$ cat config.mk
export PLATFORM = asap7
export DESIGN_NAME = decode_queue_flat
export DESIGN_NICKNAME = d
export VERILOG_FILES = /design/src/rtl/decode_queue_if.sv /design/src/rtl/decode_queue.sv /design/src/flat_wrapper.sv
export SDC_FILE = /design/constraint.sdc
export NUM_CORES = 1
export LEC_CHECK = 0
export BUFFER_PORTS_ARGS = -buffer_cell BUFx4_ASAP7_75t_R
export CAP_MARGIN = 0
export CELL_PAD_IN_SITES_DETAIL_PLACEMENT = 1
export CELL_PAD_IN_SITES_GLOBAL_PLACEMENT = 1
export CORE_MARGIN = 1
export CORE_UTILIZATION = 49
export CORNER = BC
export CTS_CLUSTER_SIZE = 16
export DETAILED_ROUTE_END_ITERATION = 10
export PLACE_DENSITY_LB_ADDON = 0.1
export RECOVER_POWER = 100
export SLEW_MARGIN = 20
export SYNTH_ARGS = -nofsm -noshare
export SYNTH_HDL_FRONTEND = slang
export SYNTH_SLANG_ARGS = --single-unit
$ cat constraint.sdc
# times in ps, capacitances in fF
create_clock -name clk -period 260 [get_ports clk]
set_input_delay 52 -clock clk [delete_from_list [all_inputs] [get_ports clk]]
set_output_delay 52 -clock clk [all_outputs]
set_load 0.5 [all_outputs]
$ cat src/rtl/decode_queue_if.sv
// Fetch-to-issue handshake bundle for the decode queue.
// The queue itself connects through the slave modport.
interface decode_queue_if #(
  parameter int XLEN  = 32,
  parameter int DEPTH = 4
);
  localparam int CW = $clog2(DEPTH + 1);

  logic            in_valid;
  logic            in_ready;
  logic [31:0]     in_inst;
  logic [XLEN-1:0] in_pc;
  logic            flush;

  logic            out_valid;
  logic            out_ready;
  logic [XLEN-1:0] out_pc;
  logic [6:0]      out_opcode;
  logic [4:0]      out_rd;
  logic [4:0]      out_rs1;
  logic [4:0]      out_rs2;
  logic [2:0]      out_funct3;
  logic [6:0]      out_funct7;
  logic [XLEN-1:0] out_imm;
  logic            out_illegal;
  logic [CW-1:0]   count;

  modport slave (
    input  in_valid, in_inst, in_pc, flush, out_ready,
    output in_ready, out_valid, out_pc, out_opcode, out_rd, out_rs1, out_rs2,
           out_funct3, out_funct7, out_imm, out_illegal, count
  );

  modport master (
    output in_valid, in_inst, in_pc, flush, out_ready,
    input  in_ready, out_valid, out_pc, out_opcode, out_rd, out_rs1, out_rs2,
           out_funct3, out_funct7, out_imm, out_illegal, count
  );
endinterface

$ cat src/rtl/decode_queue.sv
// RISC-V decode stage followed by a DEPTH-entry circular buffer that decouples
// fetch from issue; undecodable words travel through flagged as illegal.
module decode_queue #(
  parameter int XLEN  = 32,
  parameter int DEPTH = 4
) (
  input logic          clk,
  input logic          reset_n,
  decode_queue_if.slave dq
);

  localparam int PW = (DEPTH > 1) ? $clog2(DEPTH) : 1;
  localparam int CW = $clog2(DEPTH + 1);
  localparam logic [CW-1:0] FULL = CW'(DEPTH);

  localparam logic [2:0] FMT_BAD = 3'd0;
  localparam logic [2:0] FMT_R   = 3'd1;
  localparam logic [2:0] FMT_I   = 3'd2;
  localparam logic [2:0] FMT_S   = 3'd3;
  localparam logic [2:0] FMT_B   = 3'd4;
  localparam logic [2:0] FMT_U   = 3'd5;
  localparam logic [2:0] FMT_J   = 3'd6;

  typedef struct packed {
    logic [XLEN-1:0] pc;
    logic [6:0]      opcode;
    logic [4:0]      rd;
    logic [4:0]      rs1;
    logic [4:0]      rs2;
    logic [2:0]      funct3;
    logic [6:0]      funct7;
    logic [XLEN-1:0] imm;
    logic            illegal;
  } entry_t;

  logic [31:0]   inst;
  logic [2:0]    fmt;
  entry_t        dec;
  entry_t        mem [DEPTH];
  entry_t        head_entry;
  logic [PW-1:0] head;
  logic [PW-1:0] tail;
  logic [CW-1:0] count_q;
  logic [CW-1:0] count_nxt;
  logic          in_ready_q;
  logic          out_valid;
  logic          enq;
  logic          deq;

  assign inst = dq.in_inst;

  // The RV64-only word opcodes fall through to illegal on a 32-bit datapath.
  always_comb begin
    fmt = FMT_BAD;
    if (inst[1:0] == 2'b11) begin
      case (inst[6:0])
        7'h03, 7'h0F, 7'h13, 7'h67, 7'h73: fmt = FMT_I;
        7'h17, 7'h37:                      fmt = FMT_U;
        7'h23:                             fmt = FMT_S;
        7'h33:                             fmt = FMT_R;
        7'h63:                             fmt = FMT_B;
        7'h6F:                             fmt = FMT_J;
        7'h1B:                             fmt = (XLEN == 64) ? FMT_I : FMT_BAD;
        7'h3B:                             fmt = (XLEN == 64) ? FMT_R : FMT_BAD;
        default:                           fmt = FMT_BAD;
      endcase
    end
  end

  always_comb begin
    dec         = '0;
    dec.pc      = dq.in_pc;
    dec.opcode  = inst[6:0];
    dec.illegal = (fmt == FMT_BAD);
    case (fmt)
      FMT_R: begin
        dec.rd     = inst[11:7];
        dec.funct3 = inst[14:12];
        dec.rs1    = inst[19:15];
        dec.rs2    = inst[24:20];
        dec.funct7 = inst[31:25];
      end
      FMT_I: begin
        dec.rd     = inst[11:7];
        dec.funct3 = inst[14:12];
        dec.rs1    = inst[19:15];
        dec.imm    = XLEN'($signed(inst[31:20]));
      end
      FMT_S: begin
        dec.funct3 = inst[14:12];
        dec.rs1    = inst[19:15];
        dec.rs2    = inst[24:20];
        dec.imm    = XLEN'($signed({inst[31:25], inst[11:7]}));
      end
      FMT_B: begin
        dec.funct3 = inst[14:12];
        dec.rs1    = inst[19:15];
        dec.rs2    = inst[24:20];
        dec.imm    = XLEN'($signed({inst[31], inst[7], inst[30:25], inst[11:8], 1'b0}));
      end
      FMT_U: begin
        dec.rd     = inst[11:7];
        dec.imm    = XLEN'($signed({inst[31:12], 12'b0}));
      end
      FMT_J: begin
        dec.rd     = inst[11:7];
        dec.imm    = XLEN'($signed({inst[31], inst[19:12], inst[20], inst[30:21], 1'b0}));
      end
      default: ;
    endcase
  end

  // in_ready is a register, so a full queue refuses input even while draining.
  assign out_valid = (count_q != '0);
  assign enq       = dq.in_valid && in_ready_q;
  assign deq       = out_valid && dq.out_ready;

  always_comb begin
    count_nxt = count_q;
    if (enq && !deq) begin
      count_nxt = count_q + 1'b1;
    end else if (!enq && deq) begin
      count_nxt = count_q - 1'b1;
    end
  end

  always_ff @(posedge clk or negedge reset_n) begin
    if (!reset_n) begin
      head       <= '0;
      tail       <= '0;
      count_q    <= '0;
      in_ready_q <= 1'b0;
    end else if (dq.flush) begin
      head       <= '0;
      tail       <= '0;
      count_q    <= '0;
      in_ready_q <= 1'b1;
    end else begin
      if (enq) begin
        tail <= tail + 1'b1;
      end
      if (deq) begin
        head <= head + 1'b1;
      end
      count_q    <= count_nxt;
      in_ready_q <= (count_nxt != FULL);
    end
  end

  // Clearing every slot on reset makes the head fields read zero while empty.
  always_ff @(posedge clk or negedge reset_n) begin
    if (!reset_n) begin
      for (int i = 0; i < DEPTH; i++) begin
        mem[i] <= '0;
      end
    end else if (enq && !dq.flush) begin
      mem[tail] <= dec;
    end
  end

  assign head_entry     = mem[head];
  assign dq.in_ready    = in_ready_q;
  assign dq.out_valid   = out_valid;
  assign dq.count       = count_q;
  assign dq.out_pc      = head_entry.pc;
  assign dq.out_opcode  = head_entry.opcode;
  assign dq.out_rd      = head_entry.rd;
  assign dq.out_rs1     = head_entry.rs1;
  assign dq.out_rs2     = head_entry.rs2;
  assign dq.out_funct3  = head_entry.funct3;
  assign dq.out_funct7  = head_entry.funct7;
  assign dq.out_imm     = head_entry.imm;
  assign dq.out_illegal = head_entry.illegal;

endmodule

$ cat src/flat_wrapper.sv
// flat-port wrapper written by rule: the top's interface ports become plain ports
module decode_queue_flat 
#(
  parameter int XLEN  = 32,
  parameter int DEPTH = 4
)
  (clk, reset_n, dq_in_valid, dq_in_inst, dq_in_pc, dq_flush, dq_out_ready, dq_in_ready, dq_out_valid, dq_out_pc, dq_out_opcode, dq_out_rd, dq_out_rs1, dq_out_rs2, dq_out_funct3, dq_out_funct7, dq_out_imm, dq_out_illegal, dq_count);
  decode_queue_if #(.XLEN(XLEN), .DEPTH(DEPTH)) dq_i ();
  input logic clk;
  input logic reset_n;
  input wire logic [$bits(dq_i.in_valid)-1:0] dq_in_valid;
  input wire logic [$bits(dq_i.in_inst)-1:0] dq_in_inst;
  input wire logic [$bits(dq_i.in_pc)-1:0] dq_in_pc;
  input wire logic [$bits(dq_i.flush)-1:0] dq_flush;
  input wire logic [$bits(dq_i.out_ready)-1:0] dq_out_ready;
  output wire logic [$bits(dq_i.in_ready)-1:0] dq_in_ready;
  output wire logic [$bits(dq_i.out_valid)-1:0] dq_out_valid;
  output wire logic [$bits(dq_i.out_pc)-1:0] dq_out_pc;
  output wire logic [$bits(dq_i.out_opcode)-1:0] dq_out_opcode;
  output wire logic [$bits(dq_i.out_rd)-1:0] dq_out_rd;
  output wire logic [$bits(dq_i.out_rs1)-1:0] dq_out_rs1;
  output wire logic [$bits(dq_i.out_rs2)-1:0] dq_out_rs2;
  output wire logic [$bits(dq_i.out_funct3)-1:0] dq_out_funct3;
  output wire logic [$bits(dq_i.out_funct7)-1:0] dq_out_funct7;
  output wire logic [$bits(dq_i.out_imm)-1:0] dq_out_imm;
  output wire logic [$bits(dq_i.out_illegal)-1:0] dq_out_illegal;
  output wire logic [$bits(dq_i.count)-1:0] dq_count;
  assign dq_i.in_valid = dq_in_valid;
  assign dq_i.in_inst = dq_in_inst;
  assign dq_i.in_pc = dq_in_pc;
  assign dq_i.flush = dq_flush;
  assign dq_i.out_ready = dq_out_ready;
  assign dq_in_ready = dq_i.in_ready;
  assign dq_out_valid = dq_i.out_valid;
  assign dq_out_pc = dq_i.out_pc;
  assign dq_out_opcode = dq_i.out_opcode;
  assign dq_out_rd = dq_i.out_rd;
  assign dq_out_rs1 = dq_i.out_rs1;
  assign dq_out_rs2 = dq_i.out_rs2;
  assign dq_out_funct3 = dq_i.out_funct3;
  assign dq_out_funct7 = dq_i.out_funct7;
  assign dq_out_imm = dq_i.out_imm;
  assign dq_out_illegal = dq_i.out_illegal;
  assign dq_count = dq_i.count;
  decode_queue #(.XLEN(XLEN), .DEPTH(DEPTH)) u_core (.clk(clk), .reset_n(reset_n), .dq(dq_i));
endmodule
$ cat asap7_excerpts/config.mk
# Excerpt of asap7/config.mk
# The design's config.mk overrides what is set with ?=.
export DONT_USE_CELLS          = *x1p*_ASAP7* *xp*_ASAP7*
export DONT_USE_CELLS          += SDF* ICG*
export IO_PLACER_H             ?= M4
export IO_PLACER_V             ?= M5
export PLACE_DENSITY ?= 0.60
export MIN_ROUTING_LAYER       ?= M2
export MIN_CLK_ROUTING_LAYER   ?= M4
export MAX_ROUTING_LAYER       ?= M7
$ cat asap7_excerpts/tech.lef
# Excerpt of asap7/lef/asap7_tech_1x_201209.lef
LAYER M2
  TYPE ROUTING ;
  DIRECTION HORIZONTAL ;
  WIDTH 0.018 ;
  PITCH 0.045 0.036 ;
END M2
LAYER M3
  TYPE ROUTING ;
  DIRECTION VERTICAL ;
  PITCH 0.036 ;
  WIDTH 0.018 ;
END M3
LAYER M4
  TYPE ROUTING ;
  DIRECTION HORIZONTAL ;
  PITCH 0.048 ;
  WIDTH 0.024 ;
END M4
LAYER M5
  TYPE ROUTING ;
  DIRECTION VERTICAL ;
  PITCH 0.048 ;
  WIDTH 0.024 ;
END M5
LAYER M6
  TYPE ROUTING ;
  DIRECTION HORIZONTAL ;
  PITCH 0.064 ;
  WIDTH 0.032 ;
END M6
LAYER M7
  TYPE ROUTING ;
  DIRECTION VERTICAL ;
  PITCH 0.064 ;
  WIDTH 0.032 ;
  TYPE ROUTING ;
  DIRECTION VERTICAL ;
END M7
# Excerpt of asap7/lef/asap7sc7p5t_28_R_1x_220121a.lef
SITE asap7sc7p5t
  CLASS CORE ;
  SIZE 0.054 BY 0.270 ;
END asap7sc7p5t
$ cat asap7_excerpts/setRC.tcl
# Excerpt of asap7/setRC.tcl
# kohm/um and fF/um, for estimates until the routed wires are extracted.
set_layer_rc -layer M2 -resistance 4.62311E-02 -capacitance 1.84542E-01
set_layer_rc -layer M3 -resistance 3.63251E-02 -capacitance 1.53955E-01
set_layer_rc -layer M4 -resistance 2.03083E-02 -capacitance 1.89434E-01
set_layer_rc -layer M5 -resistance 1.93005E-02 -capacitance 1.71593E-01
set_layer_rc -layer M6 -resistance 1.18619E-02 -capacitance 1.76146E-01
set_layer_rc -layer M7 -resistance 1.25311E-02 -capacitance 1.47030E-01
set_wire_rc -signal -resistance 3.23151E-02 -capacitance 1.73323E-01
set_wire_rc -clock -resistance 5.13971E-02 -capacitance 1.44549E-01
$ cat asap7_excerpts/cells.lib
/* Excerpt of the cell library that the flow read, with its values unchanged. Cells: for some kinds
   of gate, the type with the most instances after synthesis of run 1. Some cells of the worst setup
   path after layout of run 1 are included. Delay tables are given for some arcs of that path, cut
   to the rows and columns near its slews and loads. Of an arc's conditions, only those that set its
   delay on the path are kept. All files have the units and conditions of the first. Everything else
   is left out. */
/* asap7/lib/NLDM/asap7sc7p5t_AO_RVT_FF_nldm_211120.lib.gz */
library (asap7sc7p5t_AO_RVT_FF_nldm_211120) {
  delay_model : table_lookup;
  capacitive_load_unit (1,ff);
  leakage_power_unit : "1pW";
  time_unit : "1ps";
  voltage_unit : "1V";
  input_threshold_pct_fall : 50;
  input_threshold_pct_rise : 50;
  nom_temperature : 0;
  nom_voltage : 0.77;
  output_threshold_pct_fall : 50;
  output_threshold_pct_rise : 50;
  slew_lower_threshold_pct_fall : 10;
  slew_lower_threshold_pct_rise : 10;
  slew_upper_threshold_pct_fall : 90;
  slew_upper_threshold_pct_rise : 90;
  operating_conditions (PVT_0P77V_0C) {
    process : 1;
    temperature : 0;
    voltage : 0.77;
  }
  lu_table_template (delay_template_7x7_x1) {
    variable_1 : input_net_transition;
    variable_2 : total_output_net_capacitance;
  }
  cell (AO21x1_ASAP7_75t_R) {
    area : 0.08748;
    leakage_power () {
      value : 82.0151;
    }
    pin (Y) {
      direction : output;
      function : "(A1 * A2) + (B)";
      timing () {
        related_pin : "B";
        timing_sense : positive_unate;
        timing_type : combinational;
        when : "(!A1 * A2)";
        cell_fall (delay_template_7x7_x1) {
          index_1 ("5, 10, 20");
          index_2 ("0.72, 1.44");
          values ( \
            "14.9859, 17.1689", \
            "16.1007, 18.2854", \
            "18.1893, 20.3957" \
          );
        }
      }
    }
    pin (A1) {
      direction : input;
      capacitance : 0.620008;
    }
    pin (A2) {
      direction : input;
      capacitance : 0.634173;
    }
    pin (B) {
      direction : input;
      capacitance : 0.634463;
    }
  }
}
/* asap7/lib/NLDM/asap7sc7p5t_INVBUF_RVT_FF_nldm_220122.lib.gz */
library (asap7sc7p5t_INVBUF_RVT_FF_nldm_211120) {
  lu_table_template (delay_template_7x7_x1) {
    variable_1 : input_net_transition;
    variable_2 : total_output_net_capacitance;
  }
  cell (BUFx12f_ASAP7_75t_R) {
    area : 0.26244;
    pin (Y) {
      direction : output;
      function : "A";
      timing () {
        related_pin : "A";
        timing_sense : positive_unate;
        timing_type : combinational;
        cell_rise (delay_template_7x7_x1) {
          index_1 ("10, 20");
          index_2 ("23.04, 46.08");
          values ( \
            "18.3575, 24.2125", \
            "20.8807, 26.7487" \
          );
        }
      }
    }
    pin (A) {
      direction : input;
      capacitance : 2.60175;
    }
  }
  cell (BUFx4_ASAP7_75t_R) {
    area : 0.10206;
    pin (Y) {
      direction : output;
      function : "A";
      timing () {
        related_pin : "A";
        timing_sense : positive_unate;
        timing_type : combinational;
        cell_fall (delay_template_7x7_x1) {
          index_1 ("5, 10");
          index_2 ("2.88, 5.76, 11.52");
          values ( \
            "18.9473, 21.5124, 25.7711", \
            "20.4529, 23.065, 27.3391" \
          );
        }
      }
    }
    pin (A) {
      direction : input;
      capacitance : 0.581966;
    }
  }
  cell (BUFx6f_ASAP7_75t_R) {
    area : 0.1458;
    pin (Y) {
      direction : output;
      function : "A";
      timing () {
        related_pin : "A";
        timing_sense : positive_unate;
        timing_type : combinational;
        cell_rise (delay_template_7x7_x1) {
          index_1 ("20, 40");
          index_2 ("2.88, 5.76, 11.52, 23.04");
          values ( \
            "15.2904, 17.0001, 19.9247, 25.3504", \
            "18.7636, 20.5212, 23.5191, 28.9429" \
          );
        }
      }
    }
    pin (A) {
      direction : input;
      capacitance : 1.33316;
    }
  }
  cell (INVx1_ASAP7_75t_R) {
    area : 0.04374;
    leakage_power () {
      value : 32.6162;
    }
    pin (Y) {
      direction : output;
      function : "!A";
    }
    pin (A) {
      direction : input;
      capacitance : 0.683716;
    }
  }
}
/* asap7/lib/NLDM/asap7sc7p5t_OA_RVT_FF_nldm_211120.lib.gz */
library (asap7sc7p5t_OA_RVT_FF_nldm_211120) {
  lu_table_template (delay_template_7x7_x1) {
    variable_1 : input_net_transition;
    variable_2 : total_output_net_capacitance;
  }
  cell (OA211x2_ASAP7_75t_R) {
    area : 0.11664;
    pin (Y) {
      direction : output;
      function : "(A1 * B * C) + (A2 * B * C)";
      timing () {
        related_pin : "B";
        timing_sense : positive_unate;
        timing_type : combinational;
        when : "(A1 * A2 * C)";
        cell_fall (delay_template_7x7_x1) {
          index_1 ("5, 10");
          index_2 ("1.44, 2.88");
          values ( \
            "25.5709, 28.4498", \
            "27.1545, 30.0301" \
          );
        }
      }
    }
    pin (A1) {
      direction : input;
      capacitance : 0.541166;
    }
    pin (A2) {
      direction : input;
      capacitance : 0.570419;
    }
    pin (B) {
      direction : input;
      capacitance : 0.437017;
    }
    pin (C) {
      direction : input;
      capacitance : 0.447261;
    }
  }
}
/* asap7/lib/NLDM/asap7sc7p5t_SIMPLE_RVT_FF_nldm_211120.lib.gz */
library (asap7sc7p5t_SIMPLE_RVT_FF_nldm_250407) {
  lu_table_template (delay_template_7x7) {
    variable_1 : input_net_transition;
    variable_2 : total_output_net_capacitance;
  }
  cell (NAND2x1_ASAP7_75t_R) {
    area : 0.08748;
    cell_leakage_power : 73.0228;
    leakage_power () {
      value : 73.0228;
    }
    pin (Y) {
      direction : output;
      function : "(!A) + (!B)";
      timing () {
        related_pin : "B";
        timing_sense : negative_unate;
        timing_type : combinational;
        cell_fall (delay_template_7x7) {
          index_1 ("10, 20");
          index_2 ("0.72, 1.44, 2.88");
          values ( \
            "6.2146, 8.04685, 11.0664", \
            "7.52647, 9.95867, 13.8238" \
          );
        }
      }
    }
    pin (A) {
      direction : input;
      capacitance : 1.07898;
    }
    pin (B) {
      direction : input;
      capacitance : 1.08055;
    }
  }
  cell (NOR2x1_ASAP7_75t_R) {
    area : 0.08748;
    cell_leakage_power : 45.8729;
    leakage_power () {
      value : 45.8729;
    }
    pin (Y) {
      direction : output;
      function : "(!A * !B)";
    }
    pin (A) {
      direction : input;
      capacitance : 1.08944;
    }
    pin (B) {
      direction : input;
      capacitance : 1.10419;
    }
  }
}
/* asap7/lib/NLDM/asap7sc7p5t_SEQ_RVT_FF_nldm_220123.lib */
library (asap7sc7p5t_SEQ_RVT_FF_nldm_220123) {
  lu_table_template (delay_template_7x7) {
    variable_1 : input_net_transition;
    variable_2 : total_output_net_capacitance;
  }
  cell (DFFASRHQNx1_ASAP7_75t_R) {
    area : 0.37908;
    leakage_power () {
      value : 190.671;
    }
    pin (QN) {
      direction : output;
      function : "IQN";
      timing () {
        related_pin : "CLK";
        timing_sense : non_unate;
        timing_type : rising_edge;
        cell_rise (delay_template_7x7) {
          index_1 ("10, 20, 40");
          index_2 ("0.72, 1.44, 2.88");
          values ( \
            "38.459, 42.001, 47.8334", \
            "41.1668, 44.7092, 50.5411", \
            "45.1073, 48.6359, 54.4694" \
          );
        }
      }
    }
    pin (CLK) {
      direction : input;
      capacitance : 0.503152;
    }
    pin (D) {
      direction : input;
      capacitance : 0.623429;
    }
    pin (RESETN) {
      direction : input;
      capacitance : 0.802909;
    }
    pin (SETN) {
      direction : input;
      capacitance : 1.16446;
    }
    ff (IQN,IQNN) {
      clear : "!SETN";
      clocked_on : "CLK";
      next_state : "!D";
      preset : "!RESETN";
    }
  }
}
# Word-level counts from Yosys, hierarchy flattened
# Index checks and enable logic that the tools add are counted.
# word_totals
romBits	0
wordCells	108
mem_count	0
ramBits	0
reg_bits	396
latch_bits	0
# classes
n_mul	0
bitwise	2
n_mux	22
reduce_logical	18
n_lt_le_gt_ge	3
eq_ne	19
shift	0
add_sub_neg	4
div_mod_pow	0
# op_table
cell	count
bitwise mux 388 bit	1
2-to-1 mux 97 bit	3
binary-select mux 97 bit (select 2 bit)	1
demux 97 bit (select 2 bit)	1
case mux 32 bit (5 select lines)	1
equality test 7 bit, second input constant	4
equality test 7 x 6 -> 1 bit, second input constant	3
case mux 3 bit (6 select lines)	1
2-to-1 mux 3 bit	5
2-to-1 mux 5 bit	3
equality test 7 x 5 -> 1 bit, second input constant	2
equality test 3 bit, second input constant	3
2-to-1 mux 2 bit	4
OR reduction 4 bit	2
equality test 7 x 2 -> 1 bit, second input constant	1
equality test 7 x 4 -> 1 bit, second input constant	1
2-to-1 mux 7 bit	1
equality test 3 x 2 -> 1 bit, second input constant	2
>= comparator 3 bit, second input constant	2
logical AND 1 bit	6
NOT 2 -> 3 bit	2
OR reduction 5 bit	1
adder 2 x 1 -> 2 bit, second input constant	2
nonzero test 2 bit	2
other kinds (12)	14

# Depth between registers and ports, before layout
# Gate-level depths: netlist of run 1.
# depth
word_depth	8
mapped_depth	7
mapped_depth_nobuf	5

# Worst setup path before layout of run 1
# OpenSTA, ideal clock, no wires.
# synth_timing
kind	reg-to-output
startpoint	register u_core.head[1]
endpoint	output port dq_out_pc[10]
arrival_time_ps	160.5
path_buffers	3
stages_incl_launch_ff	7
setup_slack_ps	47.5
required_time_ps	208.0
cell_sequence	DFFASRHQNx1 BUFx2 INVx1 BUFx2 BUFx2 OA211x2 AO21x1
# synth_via
elab_chain_len	4
# synth_lines
element	line	source
start: declaration	decode_queue.sv:41	logic [PW-1:0] head;
start signal: assignment	decode_queue.sv:143	head <= head + 1'b1;
NOT 2 -> 3 bit (not written as such)	decode_queue.sv:161	assign head_entry = mem[head];
binary-select mux 97 bit (select 2 bit)	decode_queue.sv:161	
2-to-1 mux 97 bit (not written as such) (2 in a row)	decode_queue.sv:161	
end: declaration	flat_wrapper.sv:18	output wire logic [$bits(dq_i.out_pc)-1:0] dq_out_pc;
# No other way between the ends. The select of a mux whose other input is x is not followed.

# Worst setup path after layout of run 1
# layout_timing
startpoint	register u_core.head[0]
endpoint	output port dq_out_opcode[3]
# layout_via
elab_chain_len	4
# layout_lines
element	line	source
NOT 2 -> 3 bit (not written as such)	decode_queue.sv:161	
binary-select mux 97 bit (select 2 bit)	decode_queue.sv:161	
2-to-1 mux 97 bit (not written as such) (2 in a row)	decode_queue.sv:161	
end: declaration	flat_wrapper.sv:19	output wire logic [$bits(dq_i.out_opcode)-1:0] dq_out_opcode;
# No other way between the ends. The select of a mux whose other input is x is not followed.

# Use of the excerpt's cells after synthesis of run 1
# synth_cells_by_type
cell	count	area_um2
AO21x1	446	39.016
DFFASRHQNx1	396	150.116
NOR2x1	240	20.995
INVx1	235	10.279
NAND2x1	166	14.522
OA211x2	113	13.180
BUFx6f	5	0.729
types not in the excerpt (26)	534	51.482
all cells	2135	300.319

# Worst setup path after layout of run 1, arc by arc
# Loads are pin plus wire capacitance. Wire resistance can move a delay away from a plain table lookup.
# layout_path_start
kind	reg-to-output
launch_clock_arrival_ps	72.9
# layout_path_arcs
cell	arc	edges	wire_delay_in_ps	input_transition_ps	load_cap_fF	arc_delay_ps	out_arrival_ps
DFFASRHQNx1	CLK to QN	rise to rise	0.0	11.1	2.08	44.9	117.8
BUFx6f	A to Y	rise to rise	0.1	22.7	9.70	19.2	137.1
BUFx12f	A to Y	rise to rise	0.7	14.0	27.65	17.1	154.8
BUFx6f	A to Y	rise to rise	7.9	32.2	12.72	22.0	184.8
NAND2x1	B to Y	rise to fall	1.7	18.2	0.53	6.7	193.2
OA211x2	B to Y	fall to fall	0.0	8.1	0.69	25.1	218.2
AO21x1	B to Y	fall to fall	0.1	10.1	0.67	15.9	234.2
BUFx4	A to Y	fall to fall	0.1	9.1	0.80	18.3	252.6
# layout_path_end
arrival_time_ps	252.7
required_time_ps	208.0
setup_slack_ps	-44.7

==> impl_metrics.json, run 1 <==
{
  "regToRegStartpoint": "u_core.dq.in_ready",
  "cp.required_ps": 208,
  "maxCapViolCount": 0,
  "area_growth_syn_to_layout_pct": 19.1,
  "synth.avg_cell_area_um2": 0.141,
  "rrSetupSlack_ps": -13,
  "detailroute.wirelength.m4_um": 832,
  "clock_latency_ps": 74,
  "synthDominantCellAreaShare_pct": 50.0,
  "worst_pin_slew_ps": 194,
  "io_buffers": 170,
  "grt_pass1_vias": 20700,
  "clock_skew_ps": 7.20,
  "hold_class": "in -> reg",
  "final_util_pct": 59.0,
  "worstPathArrival_ps": 253,
  "tritoncts": "done",
  "antennaDiodeCount": 0,
  "gr-total-overflow": 0,
  "clockRootBuffer": "BUFx8",
  "setup_slack_ps": -44.7,
  "drv_slew": 0,
  "netlist_instances": 2135,
  "seq_area_frac_synth_pct": 50.0,
  "syn_area_um2": 300,
  "num_io_pins": 171,
  "routed_via_density": 7.65,
  "rows": 91,
  "drive_above_1_share_pct": 27.3,
  "wl_m3_mm": 3.99,
  "leakage_nw": 193,
  "fin_crit_ps": 305,
  "drt_pass1_iterations": 4,
  "grt_first_pass_wirelength_mm": 11.7,
  "ir_drop_v": 0.00699,
  "outcome": "finished with violations",
  "drt_iter0_drc": 639,
  "synth_top_area_cell": "DFFASRHQNx1",
  "reg2reg_depth": 5,
  "critPathCaptureType": "output pin",
  "endpoint": "dq_out_opcode[3]",
  "ant_nets": 0,
  "chipWidth_um": 26.8,
  "hold_viol": 0,
  "cts_buffer_depth": 3,
  "die_h_um": 26.8,
  "clock.fmax_ghz": 3.28,
  "dp_hpwl_mm": 4.96,
  "fillers": 4326,
  "startpoint_type": "flop",
  "grt_max_degree": 99,
  "synth-seq-cells": 396,
  "synth_cell_type_count": 33,
  "vias": 22400,
  "cts_max_level": 1,
  "rsz0062_at_grt": "yes",
  "tns_ps": -3792,
  "ys.flop_type": "DFFASRHQNx1",
  "worstReg2RegEnd": "u_core.mem[337]",
  "globalplace.congestion": 0.573,
  "violations": "setup timing",
  "wl_m2_mm": 2.82,
  "power.density_nw_per_um2": 21600,
  "hold_slack_ps": 6.89,
  "wire_per_inst_um": 2.66,
  "async_reset_ff_share_pct": 100,
  "numCtsBuffers": 28,
  "synth_warnings": 1,
  "max_slew_margin_pct": 39.5,
  "fin_nets": 2809,
  "die_area_um2": 716,
  "ys_top_cells_by_area": "DFFASRHQNx1, AO21x1, NOR2x1",
  "drc": 0,
  "regArea_um2": 150,
  "crit_type": "reg -> out",
  "clk_pin_slew_ps": 11,
  "cp_max_fo": 13,
  "fp.coreArea_um2": 606,
  "wl_mm": 7.77,
  "start_util_pct": 49.5,
  "period_share_pct": 117,
  "grt.total_usage_pct": 12.9,
  "finalSetupViolations": 113,
  "multi_input_area_um2": 128,
  "cts.sinks": 396,
  "crit_start": "u_core.head[0]"
}
worst max-delay path: stages, from the launching register on:
cell         delay [ps]
DFFASRHQNx1          45
BUFx6f               19
BUFx12f              17
BUFx6f               22
NAND2x1               7
OA211x2              25
AO21x1               16
BUFx4                18
report_power, final:
| part | internal (W) | switching, W | total (W) |
|---|---|---|---|
| Sequential | 0.00261 | 0.000414 | 0.00302 |
| Combinational | 0.00163 | 0.00127 | 0.00290 |
| Clock | 0.000974 | 0.000813 | 0.00179 |
repair_timing:
item	4_1_cts	5_1_grt
cloned	19	8
pin swaps	7	11
resized for setup	134	57
endpoints found under the setup margin	97	97
endpoints found under the hold margin	155	0
setup buffers	9	2
hold buffers	56	0
worst min-delay path by stage:
| stage | startpoint | to | slack [ps] | cells past startpoint |
|---|---|---|---|---|
| 5_1_grt | dq_in_pc[29] | u_core.mem[288] | 2 | 3 |
| 3_5_place_dp | u_core.mem[80] | u_core.mem[80] | 48 | 2 |
| 6_report | dq_in_pc[29] | u_core.mem[288] | 7 | 3 |
| 4_1_cts | dq_in_pc[30] | u_core.mem[192] | 0.1 | 3 |
| 2_1_floorplan | reset_n | u_core.dq.count[0] | 35 | 0 |
| 3_3_place_gp | u_core.mem[87] | u_core.mem[87] | 48 | 2 |
final cells by class:
cell class                      instances  share of cell area (%)
Clock buffer                           29                    2.48
Tie cell                              396                    4.84
Multi-Input combinational cell       1339                    35.8
Sequential cell                       396                    42.0
Clock inverter                          1                  0.0204
Tap cell                              182                    1.48
Timing Repair Buffer                  340                    10.5
Inverter                              239                    2.94
cells in the mapped netlist, types with 23 or more instances:
master and n:
AO221x1 32, DFFASRHQNx1 396, AND2x2 124, OA21x2 80
NOR2x1 240, BUFx2 127, AO22x1 32, NAND2x1 166
BUFx3 28, INVx1 235, OA211x2 113, AO21x1 446
AND3x1 23
routing by layer:
metal | GRT usage (%) | part of all wire [%] | vias up
M7 | 0 | 0 | -
M1 | - | - | 7866
M5 | 1.35 | 1.6 | 0
M4 | 2.35 | 11 | 152
M6 | 0 | 0 | 0
M2 | 31.5 | 36 | 12900
M3 | 27.5 | 51 | 1446
stage by stage:
step / cell area [um^2] / worst slack [ps] / cells / total power (W)
5_1_grt: 358 / -52.5 / 2922 / 0.00794
2_1_floorplan: 318 / 47.5 / 2530 / 0.00491
4_1_cts: 358 / -43.5 / 2914 / 0.00765
6_report: 358 / -44.7 / 2922 / 0.00771
3_5_place_dp: 338 / 20.2 / 2800 / 0.00560
3_3_place_gp: 338 / 23.0 / 2800 / 0.00555
sequential cells by signal, summed over array words and instances (netlist names):
signal / flops
u_core.tail: 2
u_core.dq.count: 3
u_core.head: 2
u_core.mem: 388
u_core.dq.in_ready: 1
kinds of logic (layout without fill, tap and decap cells):
kind of cell | after synthesis | after routing | synth area share, %
AND/OR/NAND/NOR | 600 | 600 | 17.8
other | 1 | 396 | 0.0146
buffers and inverters | 399 | 609 | 7.64
flip-flops | 396 | 396 | 50.0
XOR/XNOR | 7 | 7 | 0.374
AO/OA/AOI/OAI | 732 | 732 | 24.2
layout by cell type (no fill, tap or decap), drive strengths merged:
master     synthesis  final
OA211            113    113
AO22              32     32
OAI21              5      5
TIEHI              1    396
AND3              23     23
NOR2             240    240
AOI21              2      2
NAND2            166    166
AO21             447    447
OR2               22     22
OA21              80     80
OR4                9      9
AO221             32     32
NAND3              2      2
INV              239    240
BUF              160    369
OR3                2      2
AND2             125    125
AND5               4      4
NOR3               1      1
AO32              17     17
DFFASRHQN        396    396
OA22               4      4
AND4               6      6
XNOR2              7      7
(Power assumes the default switching activity.)
==> inputs of run 2 (changes only) <==
--- a/config.mk
+++ b/config.mk
@@ -11,5 +11,5 @@
 export CELL_PAD_IN_SITES_GLOBAL_PLACEMENT = 1
 export CORE_MARGIN = 1
-export CORE_UTILIZATION = 49
+export CORE_UTILIZATION = 40
 export CORNER = BC
 export CTS_CLUSTER_SIZE = 16
==> constraint.sdc (replaced) <==
# times in ps, capacitances in fF
create_clock -name clk -period 260 [get_ports clk]
set_input_delay 26 -clock clk [delete_from_list [all_inputs] [get_ports clk]]
set_output_delay 26 -clock clk [all_outputs]
set_load 0.5 [all_outputs]
==> run 2 against run 1 <==
  * The flow still finishes with violations (setup timing)
  * Fmax is 7.2% higher
  * Sequential cell count is the same
  * First-iteration DRC count fell by 22%
  * Clock power rose by 3%
  * Register-to-register slack improved by 24 ps
  * Via count increased by 4.0%
  * Hold slack lost 2.6 ps
  * Sequential share of layout area shrank 2.3 points
  * Critical path depth unchanged
  * Sequential power about the same
  * Cell count rose by 8.4%
  * Clock skew fell by 0.34 ps
  * Largest cell class unchanged
  * Largest power group is now combinational logic
==> impl_metrics.json, run 2 (synthesis results as in run 1) <==
{
  "wl_mm": 8.42,
  "worstPathArrival_ps": 258,
  "drive_above_1_share_pct": 33.3,
  "drv_slew": 0,
  "regMostFlops": "u_core.mem",
  "drt_iter0_drc": 501,
  "crit_start": "u_core.head[0]",
  "cts.sinks": 396,
  "maxCapViolCount": 0,
  "setup_slack_ps": -24.2,
  "hp-start": "dq_in_inst[0]",
  "clock.fmax_ghz": 3.52,
  "drt_pass1_iterations": 4,
  "num_io_pins": 171,
  "rows": 101,
  "fillers": 5039,
  "wl_m3_mm": 4.21,
  "vias": 23200,
  "globalplace.congestion": 0.553,
  "clock_skew_ps": 6.86,
  "chipWidth_um": 29.4,
  "grt_first_pass_wirelength_mm": 12.7,
  "numCtsBuffers": 28,
  "post-place-ws_ps": 27.2,
  "grt_pass1_vias": 21700,
  "max_slew_margin_pct": 53.7,
  "cts_max_level": 1,
  "max_stage_delay_ps": 42,
  "final_cell_mix": "AO21x1, DFFASRHQNx1, TIEHIx1, BUFx2, NOR2x1",
  "fin_crit_ps": 284,
  "violations": "setup timing",
  "multi_input_area_um2": 131,
  "routed_via_density": 7.34,
  "regToRegStartpoint": "u_core.dq.in_ready",
  "cts_buffer_depth": 3,
  "grt_max_degree": 99,
  "outcome": "finished with violations",
  "drc": 0,
  "tritoncts": "done",
  "clockRootBuffer": "BUFx8",
  "crit_chain": "BUFx6f > BUFx12f > BUFx12f > NAND2x2 > OA211x2 > AO21x1 > BUFx4f",
  "dpl_cell_area_um2": 338,
  "critPathCaptureType": "output pin",
  "area_growth_syn_to_layout_pct": 25.9,
  "crit_path_top_delay_cell": "DFFASRHQNx1",
  "cp.required_ps": 234,
  "ir_drop_v": 0.0125,
  "worst_pin_slew_ps": 148,
  "io_buffers": 170,
  "leakage_nw": 209,
  "rsz0062_at_grt": "yes",
  "grt.total_usage_pct": 11.6,
  "start_util_pct": 40.3,
  "finalSetupViolations": 97,
  "tns_ps": -1532,
  "hold_class": "in -> reg",
  "wire_per_inst_um": 2.66,
  "final_cells": 3166,
  "clk_pin_slew_ps": 12,
  "detailroute.wirelength.m4_um": 767,
  "cp_max_fo": 8,
  "hold_viol": 0,
  "die_area_um2": 864,
  "die_h_um": 29.4,
  "startpoint_type": "flop",
  "fp.coreArea_um2": 745,
  "gr-total-overflow": 0,
  "power.density_nw_per_um2": 21300,
  "dp_hpwl_mm": 4.94,
  "largest_reg_flops": 388,
  "ant_nets": 0,
  "regArea_um2": 150,
  "fin_nets": 2981,
  "antennaDiodeCount": 0,
  "clock_latency_ps": 74,
  "final_common_cell": "AO21x1",
  "crit_type": "reg -> out",
  "design_area_um2": 378,
  "wl_m2_mm": 3.31,
  "placed_cells": 2865,
  "period_share_pct": 109,
  "crit_top_cell": "BUFx12f"
}
-- run 2: final timing paths --
| kind | to | slack, ps | cells after the start |
|---|---|---|---|
| min in group asynchronous | u_core.mem[89] | 25 | 4 |
| max in group asynchronous | u_core.mem[226] | 152 | 5 |
| worst max register to register | u_core.mem[145] | 11 | 6 |
| worst min-delay path | u_core.mem[252] | 4 | 4 |
| worst max-delay path | dq_out_imm[28] | -24 | 7 |
| worst min register to register | u_core.mem[81] | 48 | 2 |
-- run 2: area by class of cell --
class	count	area share (%)
sequential	396	39.7
multi-input combinational	1339	34.6
timing repair buffer	510	13.9
tie	396	4.58
inverter	239	2.79
clock buffer	31	2.42
tap	253	1.95
timing repair inverter	2	0.0308
-- run 2: metal layers --
layer  vias up  global-route usage, %  share of wire (%)
M5           0                   1.42                1.7
M3        1304                   24.4                 50
M7           -                      0                  0
M2       13600                   28.3                 39
M1        8211                      -                  -
M6           0                      0                  0
M4         145                   2.35                9.1
-- run 2: per-stage QoR --
step | utilization [%] | hold slack (ps) | power (W)
CTS | 50.6 | 0.0209 | 0.00802
global placement | 45.4 | 37.1 | 0.00555
finish | 50.8 | 4.32 | 0.00805
global route | 50.8 | 0.755 | 0.00831
floorplan | - | 9.10 | 0.00491
detailed placement | 45.4 | 36.6 | 0.00558
-- run 2: repair_timing --
item | 4_1_cts | 5_1_grt
resized for setup | 243 | 43
hold endpoints to repair | 451 | 1
cloned | 35 | 1
setup buffers | 8 | 1
hold buffers | 223 | 1
pin swaps | 43 | 58
setup endpoints to repair | 97 | 101
-- run 2: where the power goes --
group | switching (W) | leakage (nW) | internal [W]
Clock | 0.000833 | 9.21 | 0.00100
Sequential | 0.000445 | 44.0 | 0.00261
Combinational | 0.00136 | 156 | 0.00180
-- run 2: critical path: cells and delay by family (launching register included) --
kind	cells	cell delay, ps
and+or+nand+nor	1	5
DFF	1	42
buffers and inverters	4	73
AOI/OAI and AO/OA	2	46
